### src/rtl/smart_counter_ud.sv
// smart_counter_ud: modulo-MODULUS digit counter for the clock/timer datapath.
// Steps up automatically once every TICKS_PER_STEP tick pulses and emits a
// registered carry on the automatic wrap, so digits can be cascaded. It can
// also be adjusted up/down from two debounced buttons with hold-to-repeat, and
// supports a synchronous parallel load.
//
// Ports:
//   clk        clock
//   rst        synchronous active-high reset
//   tick       timebase pulse (strobe or upstream carry)
//   en         enables automatic counting (buttons and load always work)
//   up_pos     press pulse of the up button
//   up_neg     release pulse of the up button
//   dn_pos     press pulse of the down button
//   dn_neg     release pulse of the down button
//   load       synchronous load strobe
//   load_val   value applied on load (out-of-range values load 0)
//   count      current value, registered
//   carry      one-cycle pulse on automatic wrap MODULUS-1 -> 0
//   repeating  high while the held button is auto-repeating
module smart_counter_ud #(
  parameter int unsigned MODULUS        = 60,
  parameter int unsigned WIDTH          = 8,
  parameter int unsigned TICKS_PER_STEP = 100000000,
  parameter int unsigned HOLD_DELAY     = 300000000,
  parameter int unsigned REPEAT_PERIOD  = 50000000
) (
  input  logic             clk,
  input  logic             rst,
  input  logic             tick,
  input  logic             en,
  input  logic             up_pos,
  input  logic             up_neg,
  input  logic             dn_pos,
  input  logic             dn_neg,
  input  logic             load,
  input  logic [WIDTH-1:0] load_val,
  output logic [WIDTH-1:0] count,
  output logic             carry,
  output logic             repeating
);

  localparam int unsigned HoldMax =
      (HOLD_DELAY > REPEAT_PERIOD) ? HOLD_DELAY : REPEAT_PERIOD;
  localparam int unsigned HoldW = (HoldMax > 1) ? $clog2(HoldMax) : 1;
  localparam int unsigned TickW = (TICKS_PER_STEP > 1) ? $clog2(TICKS_PER_STEP) : 1;

  localparam logic [WIDTH-1:0] MaxVal   = WIDTH'(MODULUS - 1);
  localparam logic [TickW-1:0] TickLast = TickW'(TICKS_PER_STEP - 1);
  localparam logic [HoldW-1:0] HoldLast = HoldW'(HOLD_DELAY - 1);
  localparam logic [HoldW-1:0] RepLast  = HoldW'(REPEAT_PERIOD - 1);
  // One extra bit so MODULUS == 2^WIDTH is representable.
  localparam logic [WIDTH:0]   ModExt   = (WIDTH + 1)'(MODULUS);

  localparam logic [1:0] StIdle   = 2'd0;
  localparam logic [1:0] StPress  = 2'd1;
  localparam logic [1:0] StRepeat = 2'd2;

  logic [1:0]       state_q, state_d;
  logic [WIDTH-1:0] count_q, count_d;
  logic             carry_q, carry_d;
  logic             rep_q, rep_d;
  logic [TickW-1:0] tick_cnt_q, tick_cnt_d;
  logic [HoldW-1:0] hold_cnt_q, hold_cnt_d;
  logic             dir_q, dir_d;

  logic             btn_step;
  logic             release_evt;
  logic             tick_go;
  logic             auto_step;
  logic [WIDTH-1:0] up_val;
  logic [WIDTH-1:0] dn_val;
  logic [WIDTH-1:0] load_sat;

  assign up_val   = (count_q == MaxVal) ? '0 : count_q + WIDTH'(1);
  assign dn_val   = (count_q == '0) ? MaxVal : count_q - WIDTH'(1);
  assign load_sat = ({1'b0, load_val} < ModExt) ? load_val : '0;

  // Only the button that started the press can end it.
  assign release_evt = dir_q ? up_neg : dn_neg;

  assign tick_go   = (state_q == StIdle) && en && tick;
  assign auto_step = tick_go && (tick_cnt_q == TickLast);

  // Button FSM; its step request may be overridden below by load/auto step,
  // but the state transition happens regardless.
  always_comb begin
    state_d    = state_q;
    hold_cnt_d = hold_cnt_q;
    dir_d      = dir_q;
    btn_step   = 1'b0;
    case (state_q)
      StIdle: begin
        if (up_pos && !dn_pos) begin
          btn_step   = 1'b1;
          dir_d      = 1'b1;
          hold_cnt_d = '0;
          state_d    = StPress;
        end else if (dn_pos && !up_pos) begin
          btn_step   = 1'b1;
          dir_d      = 1'b0;
          hold_cnt_d = '0;
          state_d    = StPress;
        end
      end
      StPress: begin
        if (release_evt) begin
          state_d = StIdle;
        end else if (hold_cnt_q == HoldLast) begin
          btn_step   = 1'b1;
          hold_cnt_d = '0;
          state_d    = StRepeat;
        end else begin
          hold_cnt_d = hold_cnt_q + HoldW'(1);
        end
      end
      StRepeat: begin
        if (release_evt) begin
          state_d = StIdle;
        end else if (hold_cnt_q == RepLast) begin
          btn_step   = 1'b1;
          hold_cnt_d = '0;
        end else begin
          hold_cnt_d = hold_cnt_q + HoldW'(1);
        end
      end
      default: begin
        state_d = StIdle;
      end
    endcase
  end

  // Datapath with priority load > automatic step > button step.
  always_comb begin
    count_d    = count_q;
    carry_d    = 1'b0;
    tick_cnt_d = tick_cnt_q;

    if (tick_go) begin
      tick_cnt_d = auto_step ? '0 : tick_cnt_q + TickW'(1);
    end

    if (load) begin
      count_d    = load_sat;
      tick_cnt_d = '0;
    end else if (auto_step) begin
      count_d = up_val;
      carry_d = (count_q == MaxVal);
    end else if (btn_step) begin
      count_d = dir_d ? up_val : dn_val;
    end

    rep_d = (state_d == StRepeat);
  end

  always_ff @(posedge clk) begin
    if (rst) begin
      state_q    <= StIdle;
      count_q    <= '0;
      carry_q    <= 1'b0;
      rep_q      <= 1'b0;
      tick_cnt_q <= '0;
      hold_cnt_q <= '0;
      dir_q      <= 1'b1;
    end else begin
      state_q    <= state_d;
      count_q    <= count_d;
      carry_q    <= carry_d;
      rep_q      <= rep_d;
      tick_cnt_q <= tick_cnt_d;
      hold_cnt_q <= hold_cnt_d;
      dir_q      <= dir_d;
    end
  end

  assign count     = count_q;
  assign carry     = carry_q;
  assign repeating = rep_q;

endmodule

### config.mk
export PLATFORM = ihp-sg13g2
export DESIGN_NAME = smart_counter_ud
export DESIGN_NICKNAME = d
export VERILOG_FILES = /design/src/rtl/smart_counter_ud.sv
export SDC_FILE = /design/constraint.sdc
export NUM_CORES = 1
export LEC_CHECK = 0
export BUFFER_PORTS_ARGS = -buffer_cell sg13g2_buf_1
export CAP_MARGIN = 20
export CORE_UTILIZATION = 30
export CTS_BUF_LIST = sg13g2_buf_8
export CTS_CLUSTER_DIAMETER = 150
export DETAILED_ROUTE_END_ITERATION = 10
export PLACE_DENSITY_LB_ADDON = 0.05
export SLEW_MARGIN = 20
export SYNTH_ARGS = -nofsm -noshare
export SYNTH_HDL_FRONTEND = slang
export SYNTH_SLANG_ARGS = --single-unit
### constraint.sdc
create_clock -name clk -period 5.3 [get_ports clk]
set_clock_uncertainty 0.15 [all_clocks]
set_input_delay 0.265 -clock clk [delete_from_list [all_inputs] [get_ports clk]]
set_output_delay 0.265 -clock clk [all_outputs]
set_load 0.005 [all_outputs]
==> impl_metrics.yaml, run 1 <==
synthesis:
  synth_largest_area_cell: "dfrbpq_1"
  synth_flop_cell: "dfrbpq_1"
  yosysMostFrequentCell: "nor2_1"
  synth_comb_area_leader: "simple AND/OR/NAND/NOR gates"
  synth_xor_xnor_area_share_pct: 10.17
  synth_cells: 476
  synth_compound_area_share_pct: 7.353
  yosys_warnings: 1
  synth_seq_cells: 68
  synth.area.top_cells: "dfrbpq_1 45%, nor2_1 7.1%, xor2_1 6.3%"
  syn_area_per_cell_um2: 15.60
  ys_top_cells_by_count: "73 x nor2_1, 68 x dfrbpq_1, 40 x nand2_1, 32 x xor2_1, 26 x nand3_1"
  synthDistinctLibCells: 35
  syn_area_um2: 7425
  synth_mux_area_share_pct: 0.9775
  seq_area_frac_synth_pct: 44.87
  yosys.area_share.simple_pct: 31.89
  netlist.area_leader.share_pct: 44.87
clocking:
  cts_tree: "done"
  cts_hold_buf: 0
  clk_path_buf_depth: 2
  postCtsResizedCells: 0
  cts_max_level: 4
  clock-sinks: 68
  numCtsBuffers: 17
  cts_root_buf: "buf_8"
  cts_setup_buffers: 0
  clk_pin_slew_ns: 0.03
  clk_latency_ns: 0.23
timing:
  setup_viol: 0
  finalMaxSlewViolations: 0
  min_period_over_period_pct: 39.18
  drv_fanout: 1
  rsz0062_at_grt: "no"
  min_period_ns: 2.077
  relSlewSlack_pct: 80.65
  worst_pin_slew_ns: 0.4853
  hold_viol_final: 0
  hold_ws_ns: 0.08966
  tns_ns: 0
  timing.fmax_ghz: 0.4815
grt:
  grt_pass1_vias: 3435
  grtUsageTotal_pct: 5.268
  grt_pass1_wl_um: 21870
  antenna_found_initial: 0
  grt_max_degree: 17
  grt.overflow.total: 0
finish:
  drive_above_1_share_pct: 4.274
  area_growth_pct: 13.10
  fin_nets: 592
  n_fill_cell: 1642
  diodes: 0
floorplan:
  die_y_um: 192.3
  core-area_um2: 24330
  rows: 41
  start_util_pct: 30.52
  nWellTaps: 0
  pin_count: 27
  die_w_um: 192.3
  fp.dieArea_um2: 36990
worst_setup_path:
  worst_setup_path_start_kind: "register"
  cp_cell_sequence: "nand4_1 -> nor4_2 -> nand4_1 -> nand2_1 -> mux2_1 -> a221oi_1 -> a221oi_1"
  cp-end-kind: "register"
  path_class: "reg -> reg"
  cp_max_fo: 4
  cpPeakStageDelay_ns: 0.37
  crit_slowest_cell: "nand4_1"
  crit_required_ns: 5.25
  worst-endpoint-arrival_ns: 2.03
power_and_ir_drop:
  power_density_nw_per_um2: 138.8
  p_leak_nw: 1009
  vdd_drop_max_mv: 1.059
placement:
  dpl.hpwl_um: 10650
  port_buffers: 26
  gp_congestion: 0.4399
drt:
  first_pass_iters: 4
  via_count: 3374
  viasPerCell: 5.768
  wirelength_um: 13710
  wl_per_cell_um: 23.44
  postRouteAntennaNets: 0
  drc: 0
  drtIter0Drc: 177
outcome:
  failed_checks: "fanout limit"
  outcome: "finished, violations left"
min_path:
  hold_path_class: "in -> reg"
job:
  max_cap_violations: 0
cell usage in the layout, fill, tap and decap left out, types with 6 or more instances in the layout:
cell type   n
and4_1     12
xor2_1     32
o21ai_1    15
nand3_1    26
and2_1     15
nor4_1     12
a21oi_1    20
inv_1      23
buf_1      41
a22oi_1     6
and3_1      7
xnor2_1    20
tiehi      68
nor2b_1    10
nand4_1    16
or2_1       7
nor2_1     73
buf_8      17
nor3_1     15
dfrbpq_1   68
a221oi_1    6
nand2b_1   12
a21o_1      6
nand2_1    40
where the power goes:
| group | switching [mW] | internal [mW] |
|---|---|---|
| registers | 0.00357 | 0.700 |
| clock network | 0.155 | 0.240 |
| logic | 0.0440 | 0.0216 |
sequential cells by signal (all words and copies together) (netlist names):
signal,flops
dir_q,1
state_q,2
hold_cnt_q,29
count,8
tick_cnt_q,27
carry,1
final timing paths:
kind         cells after the start              to      startpoint  slack, ns
max                              7        count[3]  tick_cnt_q[14]       3.22
min                              2  hold_cnt_q[18]             rst       0.09
max reg2reg                      7        count[3]  tick_cnt_q[14]       3.22
min reg2reg                      2        count[5]        count[5]       0.18
critical path, delay by kind of cell, from the launching register on:
family | cells | cell delay [ns]
compound gates | 2 | 0.23
flops | 1 | 0.22
mux | 1 | 0.21
simple gates | 4 | 1.14
metal layers:
metal / up-vias / track usage [%] / wire length, um
Metal2: 1503 / 13.39 / 7652
Metal3: 37 / 8.208 / 5903
Metal5: - / 0 / 0
Metal4: 0 / 0 / 156
Metal1: 1834 / - / -
cells by family (layout without fill, tap and decap cells):
logic type | Yosys count | after routing
compound gates | 53 | 53
xor+xnor | 52 | 52
buf+inv | 40 | 82
flops | 68 | 68
mux | 4 | 4
other cells | 1 | 68
simple gates | 258 | 258
layout make-up:
type	count	area, um^2	area share, %
inverter	12	67.13	0.7995
timing repair buffer	41	297.6	3.544
tie	68	493.5	5.877
clock inverter	12	65.32	0.7779
clock buffer	17	401.0	4.775
sequential	68	3331	39.67
multi-input combinational	367	3741	44.55
per-stage QoR:
step	setup slack [ns]	power [mW]	util, %	cells	instance area, um^2
after CTS	3.239	1.178	34.52	585	8397
final	3.223	1.165	34.52	585	8397
after detailed placement	3.216	0.7756	32.60	556	7931
after global routing	3.069	1.211	34.52	585	8397
after floorplan	3.610	0.7569	-	543	7911
after global placement	3.231	0.7765	32.60	556	7931
(Power assumes the default switching activity.)
==> run 2, diff against run 1 <==
clock period = 2.1 ns   (was 5.3 ns; I/O delays follow)
==> impl_metrics.yaml, run 2 (synthesis gave the netlist of run 1 again) <==
outcome:
  outcome: "finished, violations left"
  failed_checks: "fanout limit"
min_path:
  hold_end: "count[3]"
  min_from: "load_val[3]"
  worstHoldPathCells: 3
  hold_path_class: "in -> reg"
drt:
  postRouteAntennaNets: 0
  via_count: 3470
  drtIter0Drc: 119
  viasPerCell: 5.822
  wl_per_cell_um: 23.85
  first_pass_iters: 4
  drc: 0
  wirelength_um: 14220
worst_setup_path:
  crit_slowest_cell: "or4_2"
  r2r_start: "hold_cnt_q[0]"
  cp_max_fo: 7
  rrSetupSlack_ns: 0.17
  worst-endpoint-arrival_ns: 1.89
  crit_required_ns: 2.05
  cpPeakStageDelay_ns: 0.33
  crit_buf_inv: 1
  path_class: "reg -> reg"
  worst_r2r_endpoint: "count[6]"
  crit_family: "simple AND/OR/NAND/NOR gates"
  worst_setup_path_start_kind: "register"
  reg2reg_depth: 8
  cp-end-kind: "register"
  cp_cell_sequence: "nand4_1 -> or4_2 -> nor3_1 -> a21oi_1 -> and2_1 -> buf_1 -> or4_1 -> o21ai_1"
floorplan:
  die_y_um: 192.3
  die_w_um: 192.3
  pin_count: 27
  nWellTaps: 0
  rows: 41
  start_util_pct: 30.52
  core-area_um2: 24330
  fp.dieArea_um2: 36990
finish:
  fin_nets: 603
  n_fill_cell: 1655
  multiInputGateArea_um2: 3741
  largest_reg_flops: 29
  drive_above_1_share_pct: 4.195
  regMostFlops: "hold_cnt_q"
  diodes: 0
  final_cell_mix: "73 x nor2_1, 68 x dfrbpq_1, 68 x tiehi"
  layout_commonest_cell: "nor2_1"
  area_growth_pct: 14.30
  ff_latch_area_um2: 3331
power_and_ir_drop:
  power_density_nw_per_um2: 346.9
  vdd_drop_max_mv: 6.890
  finalPower_mw: 2.944
  p_leak_nw: 1004
clocking:
  cts_root_buf: "buf_8"
  cts_tree: "done"
  clk_path_buf_depth: 2
  numCtsBuffers: 17
  clk_latency_ns: 0.23
  clock-sinks: 68
  clk_pin_slew_ns: 0.03
  cts_max_level: 4
timing:
  post-route-worst-setup-slack_ns: 0.1659
  min_period_ns: 1.934
  worst_pin_slew_ns: 0.3966
  min_period_over_period_pct: 92.10
  timing.fmax_ghz: 0.5170
  hold_viol_final: 0
  finalMaxSlewViolations: 0
  rsz0062_at_grt: "no"
  setup_viol: 0
  relSlewSlack_pct: 84.18
  drv_fanout: 1
  tns_ns: 0
grt:
  grt.overflow.total: 0
  antenna_found_initial: 0
  grt_max_degree: 17
  grtUsageTotal_pct: 5.556
  grt_pass1_wl_um: 23040
  grt_pass1_vias: 3638
placement:
  gp_congestion: 0.4355
  place_ws_ns: 0.1715
  port_buffers: 26
  dpl.hpwl_um: 11100
job:
  max_cap_violations: 0
-- run 2: cell count changes in the layout (fill, tap and decap cells not counted), sizes merged --
cell	change
dlygate4sd3	+1
buf	+10
-- run 2: final cells by class --
class                   count  share of cell area [%]
multi-input cells         367                   44.09
flip-flops and latches     68                   39.26
tie cells                  68                   5.816
clock buffers              17                   4.725
repair buffers             52                   4.554
inverters                  12                  0.7911
clock inverters            12                  0.7697
-- run 2: repair_timing --
item	CTS	global route
endpoints found under the setup margin	0	9
setup buffers	0	1
hold endpoints to repair	2	0
hold buffers	1	0
resized for setup	0	0
-- run 2: worst max-delay path by stage --
stage,startpoint,endpoint,cells after the start
after floorplan,hold_cnt_q[2],hold_cnt_q[27],9
after global placement,hold_cnt_q[1],count[6],8
after detailed placement,hold_cnt_q[0],count[6],8
after CTS,hold_cnt_q[0],count[6],8
after global routing,tick_cnt_q[13],count[7],8
final,hold_cnt_q[0],count[6],8
-- run 2: per-stage QoR --
step           util, %  hold slack [ns]  area [um^2]  cells
2_1_floorplan        -          0.08929         7911    543
3_3_place_gp     32.87           0.1728         7996    565
3_5_place_dp     32.87           0.1714         7996    565
4_1_cts          34.85         0.003346         8479    595
5_1_grt          34.88          0.01345         8486    596
6_report         34.88          0.02580         8486    596
-- run 2: metal layers --
metal / GRT usage [%] / part of all wire [%] / routed length, um / vias up
Metal1: - / - / - / 1860
Metal2: 14.10 / 56 / 8002 / 1554
Metal3: 8.670 / 42 / 5978 / 56
Metal4: 0 / 1.7 / 235 / 0
Metal5: 0 / 0 / 0 / -
-- run 2: worst reg2reg max path, stage by stage (launching register included) --
cell	delay, ns
dfrbpq_1	0.22
nand4_1	0.29
or4_2	0.34
nor3_1	0.14
a21oi_1	0.14
and2_1	0.14
buf_1	0.15
or4_1	0.21
o21ai_1	0.04
-- run 2: where the power goes --
part	total [mW]	switching (mW)	internal [mW]
Combinational	0.171	0.113	0.0575
Clock	0.996	0.390	0.605
Sequential	1.78	0.0102	1.77
Total	2.94	0.513	2.43
==> run 3, diff against run 2 <==
CORE_UTILIZATION = 40   (was 30)
GPL_TIMING_DRIVEN = 0   (was default)
REMOVE_ABC_BUFFERS = 1   (was default)
==> impl_metrics.yaml, run 3 (synthesis gave the netlist of run 1 again) <==
outcome:
  outcome: "finished, violations left"
  failed_checks: "fanout limit"
worst_setup_path:
  cp-end-kind: "register"
  worst-endpoint-arrival_ns: 1.92
  worst_setup_path_start_kind: "input port"
  crit_buf_inv: 4
  crit_family: "simple AND/OR/NAND/NOR gates"
  crit_required_ns: 2.05
  cp_max_fo: 8
  cpPeakStageDelay_ns: 0.48
  cp_cell_sequence: "dlygate4sd3_1 -> buf_1 -> buf_1 -> inv_1 -> nor4_1 -> and2_1 -> nor4_1 -> or4_1 -> o21ai_1"
  path_class: "in -> reg"
  crit_slowest_cell: "nor4_1"
floorplan:
  die_w_um: 171.2
  fp.dieArea_um2: 29320
  start_util_pct: 41.31
  nWellTaps: 0
  die_y_um: 171.2
  core-area_um2: 17970
  pin_count: 27
  rows: 35
timing:
  min_period_ns: 1.970
  tns_ns: 0
  hold_ws_ns: 0.02059
  hold_viol_final: 0
  setup_viol: 0
  min_period_over_period_pct: 93.83
  post-route-worst-setup-slack_ns: 0.1296
  timing.fmax_ghz: 0.5075
  finalMaxSlewViolations: 0
  drv_fanout: 1
  relSlewSlack_pct: 79.60
  worst_pin_slew_ns: 0.5116
clocking:
  clock-sinks: 68
  postCtsResizedCells: 0
  cts_root_buf: "buf_8"
  numCtsBuffers: 17
  cts_max_level: 4
  clk_pin_slew_ns: 0.03
  clk_latency_ns: 0.23
  cts_tree: "done"
  clk_path_buf_depth: 2
power_and_ir_drop:
  p_sw_mw: 0.5077
  switching_share_pct: 17.28
  cellInternalPower_mw: 2.430
  pwr-share-clk_pct: 33.8
  power_density_nw_per_um2: 343.8
  finalPower_mw: 2.938
  p_leak_nw: 609.9
  vdd_drop_max_mv: 4.093
  comb_power_share_pct: 5.8
  pwr-share-seq_pct: 60.4
drt:
  first_pass_iters: 4
  via_count: 3430
  wirelength_um: 12920
  postRouteAntennaNets: 0
  drtIter0Drc: 103
  wl_per_cell_um: 21.53
  viasPerCell: 5.717
  drc: 0
placement:
  port_buffers: 26
  dpl_cell_area_um2: 7953
  place_inst: 559
  place_ws_ns: 0.03061
  gp_congestion: 0.4517
  dpl.hpwl_um: 9843
finish:
  final_cell_mix: "73 x nor2_1, 68 x dfrbpq_1, 68 x tiehi"
  area_growth_pct: 15.10
  final_cells: 600
  diodes: 0
  layout_commonest_cell: "nor2_1"
  drive_above_1_share_pct: 4.833
  design_area_um2: 8546
  fin_nets: 607
  regMostFlops: "hold_cnt_q"
  post-route-util_pct: 47.55
  largest_reg_flops: 29
  n_fill_cell: 1121
grt:
  grt_max_degree: 17
  antenna_found_initial: 0
  grtUsageTotal_pct: 6.278
  grt_pass1_wl_um: 21210
  grt.overflow.total: 0
  grt_pass1_vias: 3423
min_path:
  hold_path_class: "in -> reg"
job:
  max_cap_violations: 0
run 3: timing repair:
item / CTS / global route
hold buffers: 3 / 0
pin swaps: 1 / 5
endpoints found under the setup margin: 1 / 7
endpoints found under the hold margin: 3 / 0
cloned: 0 / 0
setup buffers: 0 / 9
run 3: area by class of cell:
class / count / area (um^2) / share of cell area, %
tie cells: 68 / 493.5 / 5.775
clock inverters: 12 / 65.32 / 0.7643
multi-input cells: 367 / 3741 / 43.78
inverters: 12 / 67.13 / 0.7856
clock buffers: 17 / 401.0 / 4.692
repair buffers: 56 / 446.3 / 5.223
flip-flops and latches: 68 / 3331 / 38.98
run 3: final timing paths:
check        depth (start not counted)           start  slack (ns)              to
min                                  3     load_val[4]        0.02        count[4]
min reg2reg                          2  tick_cnt_q[24]        0.18  tick_cnt_q[24]
max reg2reg                          8      state_q[1]        0.14        count[3]
max                                  9            load        0.13        count[5]
run 3: routing by layer:
| metal | track usage [%] | routed length, um |
|---|---|---|
| Metal2 | 15.93 | 7227 |
| Metal3 | 9.811 | 5515 |
| Metal4 | 0 | 176 |
| Metal5 | 0 | 0 |
run 3: worst reg2reg max path, delay by kind of cell, from the launching register on:
family / cells / stage delay, ns
AO/OA/AOI/OAI: 2 / 0.23
buffers and inverters: 1 / 0.21
flip-flops: 1 / 0.21
multiplexers: 1 / 0.19
AND/OR/NAND/NOR: 4 / 0.84
run 3: power groups by stage:
stage | sequential, mW | combinational, mW | clock (mW)
after CTS | 1.78 | 0.168 | 1.03
after global placement | 1.80 | 0.150 | 0
after global routing | 1.78 | 0.191 | 1.08
after detailed placement | 1.79 | 0.164 | 0
after floorplan | 1.79 | 0.105 | 0
final | 1.78 | 0.169 | 0.993
